`config.mk`:
```
export PLATFORM = asap7
export DESIGN_NAME = shift_arbiter
export DESIGN_NICKNAME = d
export VERILOG_FILES = /design/src/rtl/shift_arb_pkg.sv /design/src/rtl/rr_arbiter.sv /design/src/rtl/shift_arbiter.sv
export SDC_FILE = /design/constraint.sdc
export NUM_CORES = 1
export LEC_CHECK = 0
export BUFFER_PORTS_ARGS = -buffer_cell BUFx4_ASAP7_75t_R
export CORE_MARGIN = 1.2
export CORE_UTILIZATION = 47
export CORNER = TC
export DETAILED_ROUTE_END_ITERATION = 7
export PLACE_DENSITY = 0.88
export SYNTH_ARGS = -nofsm -noshare
export SYNTH_HDL_FRONTEND = slang
export SYNTH_SLANG_ARGS = --single-unit
```
`constraint.sdc`:
```
# times in ps, capacitances in fF
create_clock -name clk -period 549 [get_ports clk]
set_clock_uncertainty 5 [all_clocks]
set_input_delay 27.45 -clock clk [delete_from_list [all_inputs] [get_ports clk]]
set_output_delay 27.45 -clock clk [all_outputs]
set_load 0.5 [all_outputs]
```
`src/rtl/shift_arb_pkg.sv`:
```
// +--------------------------------------------------------------------------+
// | Module   : shift_arb_pkg                                                 |
// | Purpose  : Shared defaults and tag type for the shifter front-end arbiter|
// | Revision : 1.0                                                           |
// +--------------------------------------------------------------------------+
`default_nettype none

package shift_arb_pkg;

    localparam int N_REQ_DEF    = 4;
    localparam int DATA_W_DEF   = 32;
    localparam int SHAMT_W_DEF  = 5;
    localparam int PIPE_LAT_DEF = 5;

    localparam int ID_W = $clog2(N_REQ_DEF);

    typedef struct packed {
        logic            valid;
        logic [ID_W-1:0] id;
    } tag_t;

endpackage

`default_nettype wire

```
`src/rtl/rr_arbiter.sv`:
```
// +--------------------------------------------------------------------------+
// | Module   : rr_arbiter                                                    |
// | Purpose  : Request vector to one-hot grant; round-robin pointer when     |
// |            SHIFT_ARB_RR_EN is defined, fixed lowest-index otherwise.     |
// | Revision : 1.0                                                           |
// +--------------------------------------------------------------------------+
`default_nettype none

module rr_arbiter
    import shift_arb_pkg::*;
#(
    parameter int N_REQ = N_REQ_DEF
) (
`ifdef SHIFT_ARB_RR_EN
    input  logic             clk,
    input  logic             reset,
`endif
    input  logic [N_REQ-1:0] req_valid,
    output logic [N_REQ-1:0] grant,
    output logic [ID_W-1:0]  grant_id,
    output logic             grant_any
);

`ifdef SHIFT_ARB_RR_EN
    logic [ID_W-1:0] ptr_q;
    logic [ID_W-1:0] ptr_d;
    logic [ID_W-1:0] idx;

    // Search begins at the pointer and wraps, so the last winner goes to the back.
    always_comb begin
        grant     = '0;
        grant_id  = '0;
        grant_any = 1'b0;
        idx       = '0;
        for (int off = 0; off < N_REQ; off++) begin
            idx = ID_W'((int'(ptr_q) + off) % N_REQ);
            if (!grant_any && req_valid[idx]) begin
                grant_any = 1'b1;
                grant_id  = idx;
            end
        end
        if (grant_any) begin
            grant[grant_id] = 1'b1;
        end
    end

    always_comb begin
        ptr_d = ptr_q;
        if (grant_any) begin
            ptr_d = (grant_id == ID_W'(N_REQ - 1)) ? '0 : grant_id + ID_W'(1);
        end
    end

    always_ff @(posedge clk or negedge reset) begin
        if (!reset) begin
            ptr_q <= '0;
        end else begin
            ptr_q <= ptr_d;
        end
    end
`else
    always_comb begin
        grant     = '0;
        grant_id  = '0;
        grant_any = |req_valid;
        for (int i = N_REQ - 1; i >= 0; i--) begin
            if (req_valid[i]) begin
                grant_id = ID_W'(i);
            end
        end
        if (grant_any) begin
            grant[grant_id] = 1'b1;
        end
    end
`endif

endmodule

`default_nettype wire

```
`src/rtl/shift_arbiter.sv`:
```
// +--------------------------------------------------------------------------+
// | Module   : shift_arbiter                                                 |
// | Purpose  : Shares one pipelined barrel shifter among N_REQ requesters;   |
// |            SHIFT_ARB_RR_EN selects round-robin over fixed priority.      |
// | Revision : 1.0                                                           |
// +--------------------------------------------------------------------------+
`default_nettype none

module shift_arbiter
    import shift_arb_pkg::*;
#(
    parameter int N_REQ    = N_REQ_DEF,
    parameter int DATA_W   = DATA_W_DEF,
    parameter int SHAMT_W  = SHAMT_W_DEF,
    parameter int PIPE_LAT = PIPE_LAT_DEF,
    parameter int IF_W     = $clog2(PIPE_LAT + 1)
) (
    input  logic                       clk,
    input  logic                       reset,
    input  logic [N_REQ-1:0]           req_valid,
    output logic [N_REQ-1:0]           req_ready,
    input  logic [N_REQ*DATA_W-1:0]    req_data,
    input  logic [N_REQ*SHAMT_W-1:0]   req_shamt,
    input  logic [N_REQ-1:0]           req_dir,
    output logic [DATA_W-1:0]          sh_I,
    output logic [SHAMT_W-1:0]         sh_S,
    output logic                       sh_R,
    input  logic [DATA_W-1:0]          sh_O,
    output logic [N_REQ-1:0]           resp_valid,
    output logic [DATA_W-1:0]          resp_data,
    output logic [IF_W-1:0]            inflight
);

    // The tag id width is fixed in the package, so N_REQ must agree with it.
    if ($clog2(N_REQ) != ID_W) begin : g_id_w_check
        $error("shift_arbiter: N_REQ does not match package ID_W");
    end

    logic [N_REQ-1:0] grant;
    logic [ID_W-1:0]  grant_id;
    logic             xfer;

    rr_arbiter #(
        .N_REQ     (N_REQ)
    ) u_arb (
`ifdef SHIFT_ARB_RR_EN
        .clk       (clk),
        .reset     (reset),
`endif
        .req_valid (req_valid),
        .grant     (grant),
        .grant_id  (grant_id),
        .grant_any (xfer)
    );

    assign req_ready = grant & {N_REQ{reset}};

    logic [DATA_W-1:0]  sh_i_q, sh_i_d;
    logic [SHAMT_W-1:0] sh_s_q, sh_s_d;
    logic               sh_r_q, sh_r_d;

    always_comb begin
        sh_i_d = '0;
        sh_s_d = '0;
        sh_r_d = 1'b0;
        if (xfer) begin
            sh_i_d = req_data[grant_id*DATA_W +: DATA_W];
            sh_s_d = req_shamt[grant_id*SHAMT_W +: SHAMT_W];
            sh_r_d = req_dir[grant_id];
        end
    end

    tag_t             tag_q [PIPE_LAT];
    tag_t             tag_d [PIPE_LAT];
    logic [N_REQ-1:0] resp_valid_q, resp_valid_d;
    logic [IF_W-1:0]  inflight_q, inflight_d;
    logic             done;

    always_comb begin
        tag_d[0].valid = xfer;
        tag_d[0].id    = grant_id;
        for (int i = 1; i < PIPE_LAT; i++) begin
            tag_d[i] = tag_q[i-1];
        end
    end

    // The response flop lines the tag up with sh_O, which trails the issue
    // register by PIPE_LAT edges; it is not counted as in flight.
    assign done = tag_q[PIPE_LAT-1].valid;

    always_comb begin
        resp_valid_d = '0;
        if (done) begin
            resp_valid_d[tag_q[PIPE_LAT-1].id] = 1'b1;
        end
    end

    always_comb begin
        inflight_d = inflight_q;
        if (xfer && !done) begin
            inflight_d = inflight_q + IF_W'(1);
        end else if (!xfer && done) begin
            inflight_d = inflight_q - IF_W'(1);
        end
    end

    always_ff @(posedge clk or negedge reset) begin
        if (!reset) begin
            sh_i_q       <= '0;
            sh_s_q       <= '0;
            sh_r_q       <= 1'b0;
            resp_valid_q <= '0;
            inflight_q   <= '0;
            for (int i = 0; i < PIPE_LAT; i++) begin
                tag_q[i] <= '0;
            end
        end else begin
            sh_i_q       <= sh_i_d;
            sh_s_q       <= sh_s_d;
            sh_r_q       <= sh_r_d;
            resp_valid_q <= resp_valid_d;
            inflight_q   <= inflight_d;
            for (int i = 0; i < PIPE_LAT; i++) begin
                tag_q[i] <= tag_d[i];
            end
        end
    end

    assign sh_I       = sh_i_q;
    assign sh_S       = sh_s_q;
    assign sh_R       = sh_r_q;
    assign resp_valid = resp_valid_q;
    assign resp_data  = sh_O;
    assign inflight   = inflight_q;

endmodule

`default_nettype wire

```
`asap7_excerpts/config.mk`:
```
# Some lines of asap7/config.mk
# A value set with ?= is a default, which the design's own settings replace.
export DONT_USE_CELLS          = *x1p*_ASAP7* *xp*_ASAP7*
export DONT_USE_CELLS          += SDF* ICG*
export PLACE_DENSITY ?= 0.60
export MIN_ROUTING_LAYER       ?= M2
export MIN_CLK_ROUTING_LAYER   ?= M4
export MAX_ROUTING_LAYER       ?= M7
```
`asap7_excerpts/tech.lef`:
```
# Some lines of asap7/lef/asap7_tech_1x_201209.lef
LAYER M1
  TYPE ROUTING ;
  DIRECTION VERTICAL ;
  PITCH 0.036 ;
  WIDTH 0.018 ;
END M1
LAYER M2
  TYPE ROUTING ;
  DIRECTION HORIZONTAL ;
  WIDTH 0.018 ;
  PITCH 0.045 0.036 ;
END M2
LAYER M3
  TYPE ROUTING ;
  DIRECTION VERTICAL ;
  PITCH 0.036 ;
  WIDTH 0.018 ;
END M3
LAYER M4
  TYPE ROUTING ;
  DIRECTION HORIZONTAL ;
  PITCH 0.048 ;
  WIDTH 0.024 ;
END M4
LAYER M5
  TYPE ROUTING ;
  DIRECTION VERTICAL ;
  PITCH 0.048 ;
  WIDTH 0.024 ;
END M5
LAYER M6
  TYPE ROUTING ;
  DIRECTION HORIZONTAL ;
  PITCH 0.064 ;
  WIDTH 0.032 ;
END M6
LAYER M7
  TYPE ROUTING ;
  DIRECTION VERTICAL ;
  PITCH 0.064 ;
  WIDTH 0.032 ;
  TYPE ROUTING ;
  DIRECTION VERTICAL ;
END M7
# Some lines of asap7/lef/asap7sc7p5t_28_R_1x_220121a.lef
SITE asap7sc7p5t
  CLASS CORE ;
  SIZE 0.054 BY 0.270 ;
END asap7sc7p5t
```
`asap7_excerpts/setRC.tcl`:
```
# Some lines of asap7/setRC.tcl
# kohm/um and fF/um, for estimates until the routed wires are extracted.
set_layer_rc -layer M2 -resistance 4.62311E-02 -capacitance 1.84542E-01
set_layer_rc -layer M3 -resistance 3.63251E-02 -capacitance 1.53955E-01
set_layer_rc -layer M4 -resistance 2.03083E-02 -capacitance 1.89434E-01
set_layer_rc -layer M5 -resistance 1.93005E-02 -capacitance 1.71593E-01
set_layer_rc -layer M6 -resistance 1.18619E-02 -capacitance 1.76146E-01
set_layer_rc -layer M7 -resistance 1.25311E-02 -capacitance 1.47030E-01
set_wire_rc -signal -resistance 3.23151E-02 -capacitance 1.73323E-01
set_wire_rc -clock -resistance 5.13971E-02 -capacitance 1.44549E-01
```
`asap7_excerpts/cells.lib`:
```
/* An excerpt, not the whole library; the values are those that the flow read. It holds, for a
   selection of cell families, the type with the most total area after synthesis. Some cells of the
   worst setup path after synthesis are included. Some of that path's arcs have their delay table,
   with only the index points near the path's slews and loads. Where several tables fit an arc's
   edges, the slowest sets its delay; tables that set no delay on this path are left out. Further
   tables are examples, with their first few index points only. All files have the units and
   conditions of the first. Other cells, attributes and tables are omitted. */
/* asap7/lib/NLDM/asap7sc7p5t_AO_RVT_TT_nldm_211120.lib.gz */
library (asap7sc7p5t_AO_RVT_TT_nldm_211120) {
  delay_model : table_lookup;
  capacitive_load_unit (1,ff);
  leakage_power_unit : "1pW";
  time_unit : "1ps";
  voltage_unit : "1V";
  nom_temperature : 25;
  nom_voltage : 0.7;
  operating_conditions (PVT_0P7V_25C) {
    process : 1;
    temperature : 25;
    voltage : 0.7;
  }
  lu_table_template (delay_template_7x7_x1) {
    variable_1 : input_net_transition;
    variable_2 : total_output_net_capacitance;
  }
  cell (AO21x1_ASAP7_75t_R) {
    area : 0.08748;
    pin (Y) {
      direction : output;
      function : "(A1 * A2) + (B)";
      max_capacitance : 46.08;
      timing () {
        related_pin : "B";
        timing_sense : positive_unate;
        timing_type : combinational;
        when : "(!A1 * A2)";
        cell_rise (delay_template_7x7_x1) {
          index_1 ("10, 20");
          index_2 ("1.44, 2.88");
          values ( \
            "18.6053, 24.4576", \
            "21.5831, 27.4473" \
          );
        }
      }
    }
    pin (A1) {
      direction : input;
      capacitance : 0.556025;
      rise_capacitance : 0.556025;
      fall_capacitance : 0.547479;
    }
    pin (A2) {
      direction : input;
      capacitance : 0.57002;
      rise_capacitance : 0.57002;
      fall_capacitance : 0.56961;
    }
    pin (B) {
      direction : input;
      capacitance : 0.570737;
      rise_capacitance : 0.56451;
      fall_capacitance : 0.570737;
    }
  }
  cell (AO221x1_ASAP7_75t_R) {
    area : 0.1458;
    leakage_power () {
      value : 116.07;
    }
    pin (Y) {
      direction : output;
      function : "(A1 * A2) + (B1 * B2) + (C)";
      max_capacitance : 46.08;
    }
    pin (A1) {
      direction : input;
      capacitance : 0.47191;
      rise_capacitance : 0.464921;
      fall_capacitance : 0.47191;
    }
    pin (A2) {
      direction : input;
      capacitance : 0.437606;
      rise_capacitance : 0.435392;
      fall_capacitance : 0.437606;
    }
    pin (B1) {
      direction : input;
      capacitance : 0.517836;
      rise_capacitance : 0.517645;
      fall_capacitance : 0.517836;
    }
    pin (B2) {
      direction : input;
      capacitance : 0.484954;
      rise_capacitance : 0.484954;
      fall_capacitance : 0.479405;
    }
    pin (C) {
      direction : input;
      capacitance : 0.481658;
      rise_capacitance : 0.475252;
      fall_capacitance : 0.481658;
    }
  }
}
/* asap7/lib/NLDM/asap7sc7p5t_INVBUF_RVT_TT_nldm_220122.lib.gz */
library (asap7sc7p5t_INVBUF_RVT_TT_nldm_211120) {
  lu_table_template (delay_template_7x7_x1) {
    variable_1 : input_net_transition;
    variable_2 : total_output_net_capacitance;
  }
  cell (BUFx2_ASAP7_75t_R) {
    area : 0.0729;
    leakage_power () {
      value : 136.426;
    }
    pin (Y) {
      direction : output;
      function : "A";
      max_capacitance : 92.16;
    }
    pin (A) {
      direction : input;
      capacitance : 0.534279;
      rise_capacitance : 0.534279;
      fall_capacitance : 0.53423;
    }
  }
  cell (BUFx6f_ASAP7_75t_R) {
    area : 0.1458;
    pin (Y) {
      direction : output;
      function : "A";
      max_capacitance : 184.32;
      timing () {
        related_pin : "A";
        timing_sense : positive_unate;
        timing_type : combinational;
        cell_fall (delay_template_7x7_x1) {
          index_1 ("5, 10, 20, 40");
          index_2 ("2.88, 5.76");
          values ( \
            "15.8558, 18.1043", \
            "17.6858, 19.9362", \
            "21.2604, 23.4789", \
            "27.2737, 29.6023" \
          );
        }
      }
    }
    pin (A) {
      direction : input;
      capacitance : 1.20287;
      rise_capacitance : 1.20169;
      fall_capacitance : 1.20287;
    }
  }
  cell (INVx1_ASAP7_75t_R) {
    area : 0.04374;
    leakage_power () {
      value : 51.1588;
    }
    pin (Y) {
      direction : output;
      function : "!A";
      max_capacitance : 46.08;
    }
    pin (A) {
      direction : input;
      capacitance : 0.619928;
      rise_capacitance : 0.619928;
      fall_capacitance : 0.619647;
    }
  }
}
/* asap7/lib/NLDM/asap7sc7p5t_SEQ_RVT_TT_nldm_220123.lib */
library (asap7sc7p5t_SEQ_RVT_TT_nldm_220123) {
  power_lut_template (passive_power_template_7x1) {
    variable_1 : input_transition_time;
  }
  cell (DFFASRHQNx1_ASAP7_75t_R) {
    area : 0.37908;
    leakage_power () {
      value : 288.555;
    }
    pin (QN) {
      direction : output;
      function : "IQN";
      max_capacitance : 46.08;
    }
    pin (CLK) {
      direction : input;
      capacitance : 0.462899;
      rise_capacitance : 0.462899;
      fall_capacitance : 0.461096;
      internal_power () {
        when : "(!D * !RESETN * !SETN * !QN)";
        rise_power (passive_power_template_7x1) {
          index_1 ("5, 10, 20");
          values ( \
            "0.267014, 0.264108, 0.259228" \
          );
        }
      }
    }
    pin (D) {
      direction : input;
      capacitance : 0.561679;
      rise_capacitance : 0.561679;
      fall_capacitance : 0.558755;
    }
    pin (RESETN) {
      direction : input;
      capacitance : 0.73979;
      rise_capacitance : 0.73979;
      fall_capacitance : 0.737324;
    }
    pin (SETN) {
      direction : input;
      capacitance : 1.07945;
      rise_capacitance : 1.07724;
      fall_capacitance : 1.07945;
    }
    ff (IQN,IQNN) {
      clear : "!SETN";
      clocked_on : "CLK";
      next_state : "!D";
      preset : "!RESETN";
    }
  }
}
/* asap7/lib/NLDM/asap7sc7p5t_SIMPLE_RVT_TT_nldm_211120.lib.gz */
library (asap7sc7p5t_SIMPLE_RVT_TT_nldm_211120) {
  lu_table_template (delay_template_7x7_x1) {
    variable_1 : input_net_transition;
    variable_2 : total_output_net_capacitance;
  }
  cell (AND2x2_ASAP7_75t_R) {
    area : 0.08748;
    pin (Y) {
      direction : output;
      function : "(A * B)";
      max_capacitance : 92.16;
      timing () {
        related_pin : "B";
        timing_sense : positive_unate;
        timing_type : combinational;
        cell_fall (delay_template_7x7_x1) {
          index_1 ("5, 10");
          index_2 ("1.44, 2.88");
          values ( \
            "19.0076, 22.1021", \
            "20.6979, 23.8095" \
          );
        }
      }
    }
    pin (A) {
      direction : input;
      capacitance : 0.483326;
      rise_capacitance : 0.483326;
      fall_capacitance : 0.470103;
    }
    pin (B) {
      direction : input;
      capacitance : 0.526322;
      rise_capacitance : 0.526025;
      fall_capacitance : 0.526322;
    }
  }
  cell (AND3x1_ASAP7_75t_R) {
    area : 0.08748;
    leakage_power () {
      value : 100.76;
    }
    pin (Y) {
      direction : output;
      function : "(A * B * C)";
      max_capacitance : 46.08;
    }
    pin (A) {
      direction : input;
      capacitance : 0.589755;
      rise_capacitance : 0.589102;
      fall_capacitance : 0.589755;
    }
    pin (B) {
      direction : input;
      capacitance : 0.553015;
      rise_capacitance : 0.553015;
      fall_capacitance : 0.541101;
    }
    pin (C) {
      direction : input;
      capacitance : 0.55229;
      rise_capacitance : 0.55229;
      fall_capacitance : 0.539277;
    }
  }
  cell (OR4x1_ASAP7_75t_R) {
    area : 0.10206;
    pin (Y) {
      direction : output;
      function : "(A) + (B) + (C) + (D)";
      max_capacitance : 46.08;
      timing () {
        related_pin : "A";
        timing_sense : positive_unate;
        timing_type : combinational;
        cell_fall (delay_template_7x7_x1) {
          index_1 ("5, 10");
          index_2 ("0.72, 1.44");
          values ( \
            "31.7586, 35.8419", \
            "32.5444, 36.6141" \
          );
        }
      }
    }
    pin (A) {
      direction : input;
      capacitance : 0.596175;
      rise_capacitance : 0.596175;
      fall_capacitance : 0.592498;
    }
    pin (B) {
      direction : input;
      capacitance : 0.551855;
      rise_capacitance : 0.541074;
      fall_capacitance : 0.551855;
    }
    pin (C) {
      direction : input;
      capacitance : 0.547777;
      rise_capacitance : 0.537029;
      fall_capacitance : 0.547777;
    }
    pin (D) {
      direction : input;
      capacitance : 0.567232;
      rise_capacitance : 0.554792;
      fall_capacitance : 0.567232;
    }
  }
  cell (XNOR2x1_ASAP7_75t_R) {
    area : 0.17496;
    pin (Y) {
      direction : output;
      function : "(A * B) + (!A * !B)";
      max_capacitance : 46.08;
      timing () {
        related_pin : "B";
        timing_sense : positive_unate;
        timing_type : combinational;
        when : "A";
        cell_rise (delay_template_7x7_x1) {
          index_1 ("5, 10, 20");
          index_2 ("0.72, 1.44");
          values ( \
            "19.3658, 21.4455", \
            "20.511, 22.589", \
            "22.8288, 24.8575" \
          );
        }
      }
    }
    pin (A) {
      direction : input;
      capacitance : 1.51956;
      rise_capacitance : 1.48636;
      fall_capacitance : 1.51956;
    }
    pin (B) {
      direction : input;
      capacitance : 1.51635;
      rise_capacitance : 1.50544;
      fall_capacitance : 1.51635;
    }
  }
}
```
# Word level (Yosys, flattened, before mapping)
# Cells that the tools add are included.
[word_totals]
elab_cells = 50
input_bits = 190
ff_bits = 60
mem_bits_ro = 0
mem_count = 0
latch_bits = 0
output_inout_bits = 81
ramBits = 0
[op_classes]
shift = 2
n_reduce_logical = 8
mul = 1
bitwise_logic = 1
order_cmp = 4
n_div = 0
eq_ne = 0
muxes = 17
add_sub_neg = 2
[op_table]
columns = ["cell", "n"]
rows = [
  ["128-bit by 8-bit variable part select with 32-bit output", 1],
  ["32-bit 2-to-1 mux", 1],
  ["20-bit by 6-bit variable part select with 5-bit output", 1],
  ["2-bit 2-to-1 mux", 4],
  ["4-bit 2-to-1 mux", 2],
  ["2-bit by 3-bit less-than comparator with 1-bit output, second input constant", 2],
  ["3-bit 2-to-1 mux", 2],
  ["2-bit by 3-bit multiplier with 5-bit output, second input constant", 1],
  ["5-bit 2-to-1 mux", 1],
  ["4-bit AND", 1],
  ["1-bit demux with 2-bit select", 2],
  ["2-bit by 1-bit greater-or-equal comparator with 1-bit output, second input constant", 2],
  ["1-bit logical AND", 4],
  ["1-bit 2-to-1 mux", 4],
  ["4-bit OR reduction", 1],
  ["3-bit by 1-bit adder with 3-bit output, second input constant", 1],
  ["3-bit by 1-bit subtractor with 3-bit output, second input constant", 1],
  ["1-bit binary-select mux with 2-bit select", 1],
  ["1-bit zero test", 2],
  ["2-bit nonzero test", 1],
]

# Logic depth before layout (Yosys ltp)
[depth]
ltp_word = 10
mapped_depth = 8
mapped_depth_nobuf = 6

# Modules after synthesis
# Synthesis repeated with hierarchy kept, for this count alone.
[hier_totals]
cells_unflattened = 480
area_unflattened_um2 = 55.841
[by_module_without_submodules]
columns = ["module", "n_inst", "cells_per_inst", "seq_area_each_um2", "area_per_inst_um2"]
rows = [
  ["shift_arbiter", 1, 469, 22.745, 54.865],
  ["rr_arbiter", 1, 11, 0.000, 0.977],
]

# Least setup slack after synthesis
# OpenSTA, ideal clock, no wires.
[synth_path]
path_type = "in2reg"
startpoint = "input req_valid[1]"
endpoint = "register inflight_q[2] (netlist: inflight[2])"
slack_ps = 297.5
t_arrival_ps = 218.7
setup_ps = 27.8
path_buffers = 2
cell_stages = 8
required_ps = 516.2
cell_sequence = "BUFx6f -> OR4x1 -> BUFx6f -> AND2x2 -> FAx1 -> AND3x1 -> AO21x1 -> XNOR2x1"
[synth_lines]
columns = ["item", "line", "rtl"]
rows = [
  ["start, declared", "shift_arbiter.sv:20", "input logic [N_REQ-1:0] req_valid,"],
  ["end signal, assigned", "shift_arbiter.sv:122", "inflight_q <= inflight_d;"],
  ["end, declared", "shift_arbiter.sv:76", "logic [IF_W-1:0] inflight_q, inflight_d;"],
]

# Worst setup path in the final report
[layout_path]
startpoint = "input req_valid[0]"
endpoint = "output req_ready[1]"
[layout_between]
elab_chain_cells = 7
word_cells_on_any_way = 9
classes_between = "2 x order compare; 4 x mux; 1 x bitwise; 2 x reduce/logical"
[layout_lines]
columns = ["item", "line", "rtl"]
rows = [
  ["2-bit 2-to-1 mux", "rr_arbiter.sv:67", "if (req_valid[i]) begin"],
  ["2-bit by 3-bit less-than comparator with 1-bit output (not written as such) / 2-bit by 1-bit greater-or-equal comparator with 1-bit output (equally long branches)", "rr_arbiter.sv:72", "grant[grant_id] = 1'b1;"],
  ["1-bit logical AND (not written as such)", "rr_arbiter.sv:72", ""],
  ["1-bit 2-to-1 mux (not written as such)", "rr_arbiter.sv:72", ""],
  ["1-bit demux with 2-bit select", "rr_arbiter.sv:72", ""],
  ["4-bit 2-to-1 mux *", "rr_arbiter.sv:71", "if (grant_any) begin"],
  ["4-bit AND *", "shift_arbiter.sv:56", "assign req_ready = grant & {N_REQ{reset}};"],
  ["end, declared", "shift_arbiter.sv:21", "output logic [N_REQ-1:0] req_ready,"],
]
# Mark *: on every way between the ends. The rest lies on a longest branch, timed or not.

# The excerpt's cells in the synthesized netlist
[synth_cell_usage]
columns = ["cell_type", "n", "area_um2"]
rows = [
  ["DFFASRHQNx1", 60, 22.745],
  ["AND3x1", 80, 6.998],
  ["AO221x1", 38, 5.540],
  ["BUFx2", 59, 4.301],
  ["AO21x1", 37, 3.237],
  ["INVx1", 63, 2.756],
  ["XNOR2x1", 3, 0.525],
  ["BUFx6f", 2, 0.292],
  ["AND2x2", 3, 0.262],
  ["OR4x1", 1, 0.102],
  ["types not in the excerpt (7)", 12, 1.254],
  ["all cells", 358, 48.012],
]

# Worst setup path after synthesis, arc by arc
# OpenSTA, ideal clock, no wires.
[synth_launch]
path_type = "in2reg"
input_arrival_ps = 27.4
[synth_path_arcs]
columns = ["cell_type", "arc", "edges", "input_slew_ps", "fanout", "load_fF", "arc_delay_ps", "t_out_ps"]
rows = [
  ["BUFx6f", "A to Y", "fall to fall", 0.0, 6, 3.73, 14.7, 42.1],
  ["OR4x1", "A to Y", "fall to fall", 8.9, 1, 1.20, 35.1, 77.2],
  ["BUFx6f", "A to Y", "fall to fall", 17.5, 5, 3.76, 21.1, 98.3],
  ["AND2x2", "B to Y", "fall to fall", 9.1, 1, 1.49, 20.5, 118.8],
  ["FAx1", "CI to CON", "fall to rise", 11.5, 2, 1.57, 27.4, 146.2],
  ["AND3x1", "B to Y", "rise to rise", 51.4, 1, 0.56, 31.1, 177.3],
  ["AO21x1", "B to Y", "rise to rise", 12.6, 1, 1.51, 19.6, 196.9],
  ["XNOR2x1", "B to Y", "rise to rise", 17.6, 1, 0.56, 21.8, 218.7],
]
[synth_capture]
t_arrival_ps = 218.7
required_ps = 516.2
slack_ps = 297.5

==> results.json <==
{
  "dieArea_um2": 156,
  "yosys.area.top_type": "DFFASRHQNx1",
  "gp_congestion": 0.550,
  "postLayoutCellArea_um2": 76.6,
  "yosysSeqAreaShare_pct": 47.4,
  "fill_cells": 439,
  "grt_util_m4_pct": 6.72,
  "yosys-top-cells-area": "DFFASRHQNx1 (47%), AND3x1 (15%), AO221x1 (12%), BUFx2 (9.0%), AO21x1 (6.7%)",
  "coreArea_um2": 97.6,
  "clkPwrFrac_pct": 26.2,
  "setup_tns_ps": 0,
  "intPower_mw": 0.219,
  "clk_path_buf_depth": 2,
  "cp_max_fo": 42,
  "clk_latency_ps": 62,
  "synth_common_cells": "AND3x1 (80), INVx1 (63), DFFASRHQNx1 (60)",
  "wirelength_mm": 1.46,
  "synth_flop_cell": "DFFASRHQNx1",
  "grt_util_all_layers_pct": 11.2,
  "h-tree-depth": 3,
  "cts_root_buffer": "BUFx2",
  "n_antenna_cell": 0,
  "dr_wl_m4_um": 235,
  "critical_path_class": "input port to output pin",
  "hold_violations": 0,
  "maxSlewViolCount": 0,
  "postRouteAntennaNets": 0,
  "finalSetupViolCount": 0,
  "swShare_pct": 31.6,
  "synth_top_area_share_pct": 47.4,
  "yosysMostFrequentCell": "AND3x1",
  "p_leak_nw": 57.4,
  "placed_area_um2": 69.2,
  "combPwrFrac_pct": 35.3,
  "grt_pass1_vias": 4711,
  "die_h_um": 12.5,
  "synthCells": 358,
  "ys_seq_elements": 60,
  "period_needed_ps": 339,
  "io_buffers": 206,
  "drtPass1Iterations": 5,
  "maxCapViolations": 0,
  "outcome": "complete, no violations",
  "cts_sinks": 60,
  "grt_pass1_wl_mm": 2.20,
  "busiest_layer": "M3",
  "drive_above_1_share_pct": 46.8,
  "hp-class": "input port to async pin",
  "routedWlPerCell_um": 2.00,
  "vdd_drop_max_v": 0.00211,
  "die_width_um": 12.5,
  "syn2layout_area_growth_pct": 59.5,
  "worst_setup_path_start_kind": "input port",
  "syn-cell-area_um2": 48.0,
  "cts-resized-gates": 0,
  "dpl.hpwl_mm": 1.09,
  "drc": 0,
  "wl_m3_um": 664,
  "rsz0062_at_grt": "no",
  "cts_hold_buf": 78,
  "power_frac_seq_pct": 38.5,
  "drt_iter0_drc": 156,
  "min_period_over_period_pct": 61.7,
  "relSlewSlack_pct": 10.5,
  "required_ps": 517,
  "dr_total_vias": 4670,
  "cts_tree": "done",
  "initial_core_util_pct": 49.2,
  "power_density_nw_per_um2": 4180,
  "switchingPower_mw": 0.101,
  "arrival_ps": 306,
  "grt_max_degree": 61,
  "yosysWarnings": 1,
  "end_kind": "output pin",
  "m2_usage_pct": 19.9,
  "final_nets": 844,
  "max_freq_ghz": 2.95,
  "worst_slew_pin_slew_ps": 286,
  "syn_area_per_cell_um2": 0.134,
  "synth_cell_type_count": 17,
  "wl_m2_um": 408,
  "cts_setup_buffers": 0,
  "grt_overflow": 0,
  "vias_per_cell": 6.40,
  "use_m3_pct": 21.8,
  "synthArstFlopShare_pct": 100,
  "io_pins": 271,
  "clk_pin_slew_ps": 36,
  "cts_buffers": 9,
  "fp-row-count": 36
}
-- cell usage in the layout, fill, tap and decap left out, types with 37 or more instances in the layout --
cell and n:
AND3x1 80, TIEHIx1 60, BUFx2 88, BUFx4 206
INVx1 63, DFFASRHQNx1 60, AO221x1 38, AO21x1 37
-- through the flow --
step | worst slack [ps] | util [%] | power (mW) | instances | hold WS, ps
4_1_cts | 219 | 78.4 | 0.320 | 729 | 0.0794
5_1_grt | 205 | 78.4 | 0.331 | 730 | 4.06
3_5_place_dp | 219 | 70.9 | 0.227 | 635 | 42.1
6_report | 210 | 78.4 | 0.320 | 730 | 6.56
3_3_place_gp | 228 | 70.9 | 0.225 | 635 | 41.9
2_1_floorplan | 298 | - | 0.174 | 417 | 1.29
-- state kept, by name, summed over array words and instances, names as in the netlist --
| name | count |
|---|---|
| tag_q | 2 |
| sh_S | 5 |
| resp_valid | 4 |
| done | 1 |
| inflight | 3 |
| sh_R | 1 |
| sh_I | 32 |
| tag_d | 12 |
-- worst max-delay path: stages --
cell and delay, ps:
BUFx4 45, INVx1 143, AND3x1 53, BUFx4 25
-- cell type report --
class | instances | area (um2) | area share (%)
clock buffer | 10 | 0.860 | 1.12
clock inverter | 6 | 0.758 | 0.990
inverter | 64 | 2.81 | 3.67
multi-input combinational | 172 | 17.8 | 23.3
sequential | 60 | 22.7 | 29.7
tap | 72 | 2.10 | 2.74
tie | 60 | 2.62 | 3.43
timing repair buffer | 286 | 26.9 | 35.1
-- power groups by stage --
stage | combinational (mW) | sequential (mW) | clock (mW)
3_3_place_gp | 0.0983 | 0.126 | 0
5_1_grt | 0.118 | 0.124 | 0.0886
6_report | 0.113 | 0.123 | 0.0839
3_5_place_dp | 0.100 | 0.127 | 0
2_1_floorplan | 0.0480 | 0.126 | 0
4_1_cts | 0.113 | 0.123 | 0.0839
-- path summary, 6_finish.rpt --
kind                              start             to  slack, ps  cells after the start
min in group clk           req_data[67]        sh_I[3]          7                      3
hold / removal                    reset  resp_valid[1]          7                      3
hold reg to reg               tag_d[10]       tag_d[7]         33                      1
max in group asynchronous         reset       sh_I[27]        455                      4
setup reg to reg                   done    inflight[2]        296                      5
setup / recovery           req_valid[0]   req_ready[1]        210                      4
-- layer usage --
layer / vias to the layer above / part of all wire (%)
M1: 1716 / -
M2: 2310 / 28
M3: 454 / 45
M4: 158 / 16
M5: 32 / 9.7
M6: 0 / 0.82
M7: - / 0
-- cell families (layout without fill, tap and decap cells) --
| kind of cell | Yosys count | in the layout | synth area share [%] |
|---|---|---|---|
| flip-flops | 60 | 60 | 47.4 |
| adder cells (fa/ha/maj) | 1 | 1 | 0.425 |
| other | 1 | 60 | 0.0911 |
| AO/OA/AOI/OAI | 80 | 80 | 19.5 |
| AND/OR/NAND/NOR | 88 | 88 | 16.1 |
| buffers and inverters | 125 | 366 | 15.4 |
| XOR/XNOR | 3 | 3 | 1.09 |
Power figures use the tool's default switching activity.
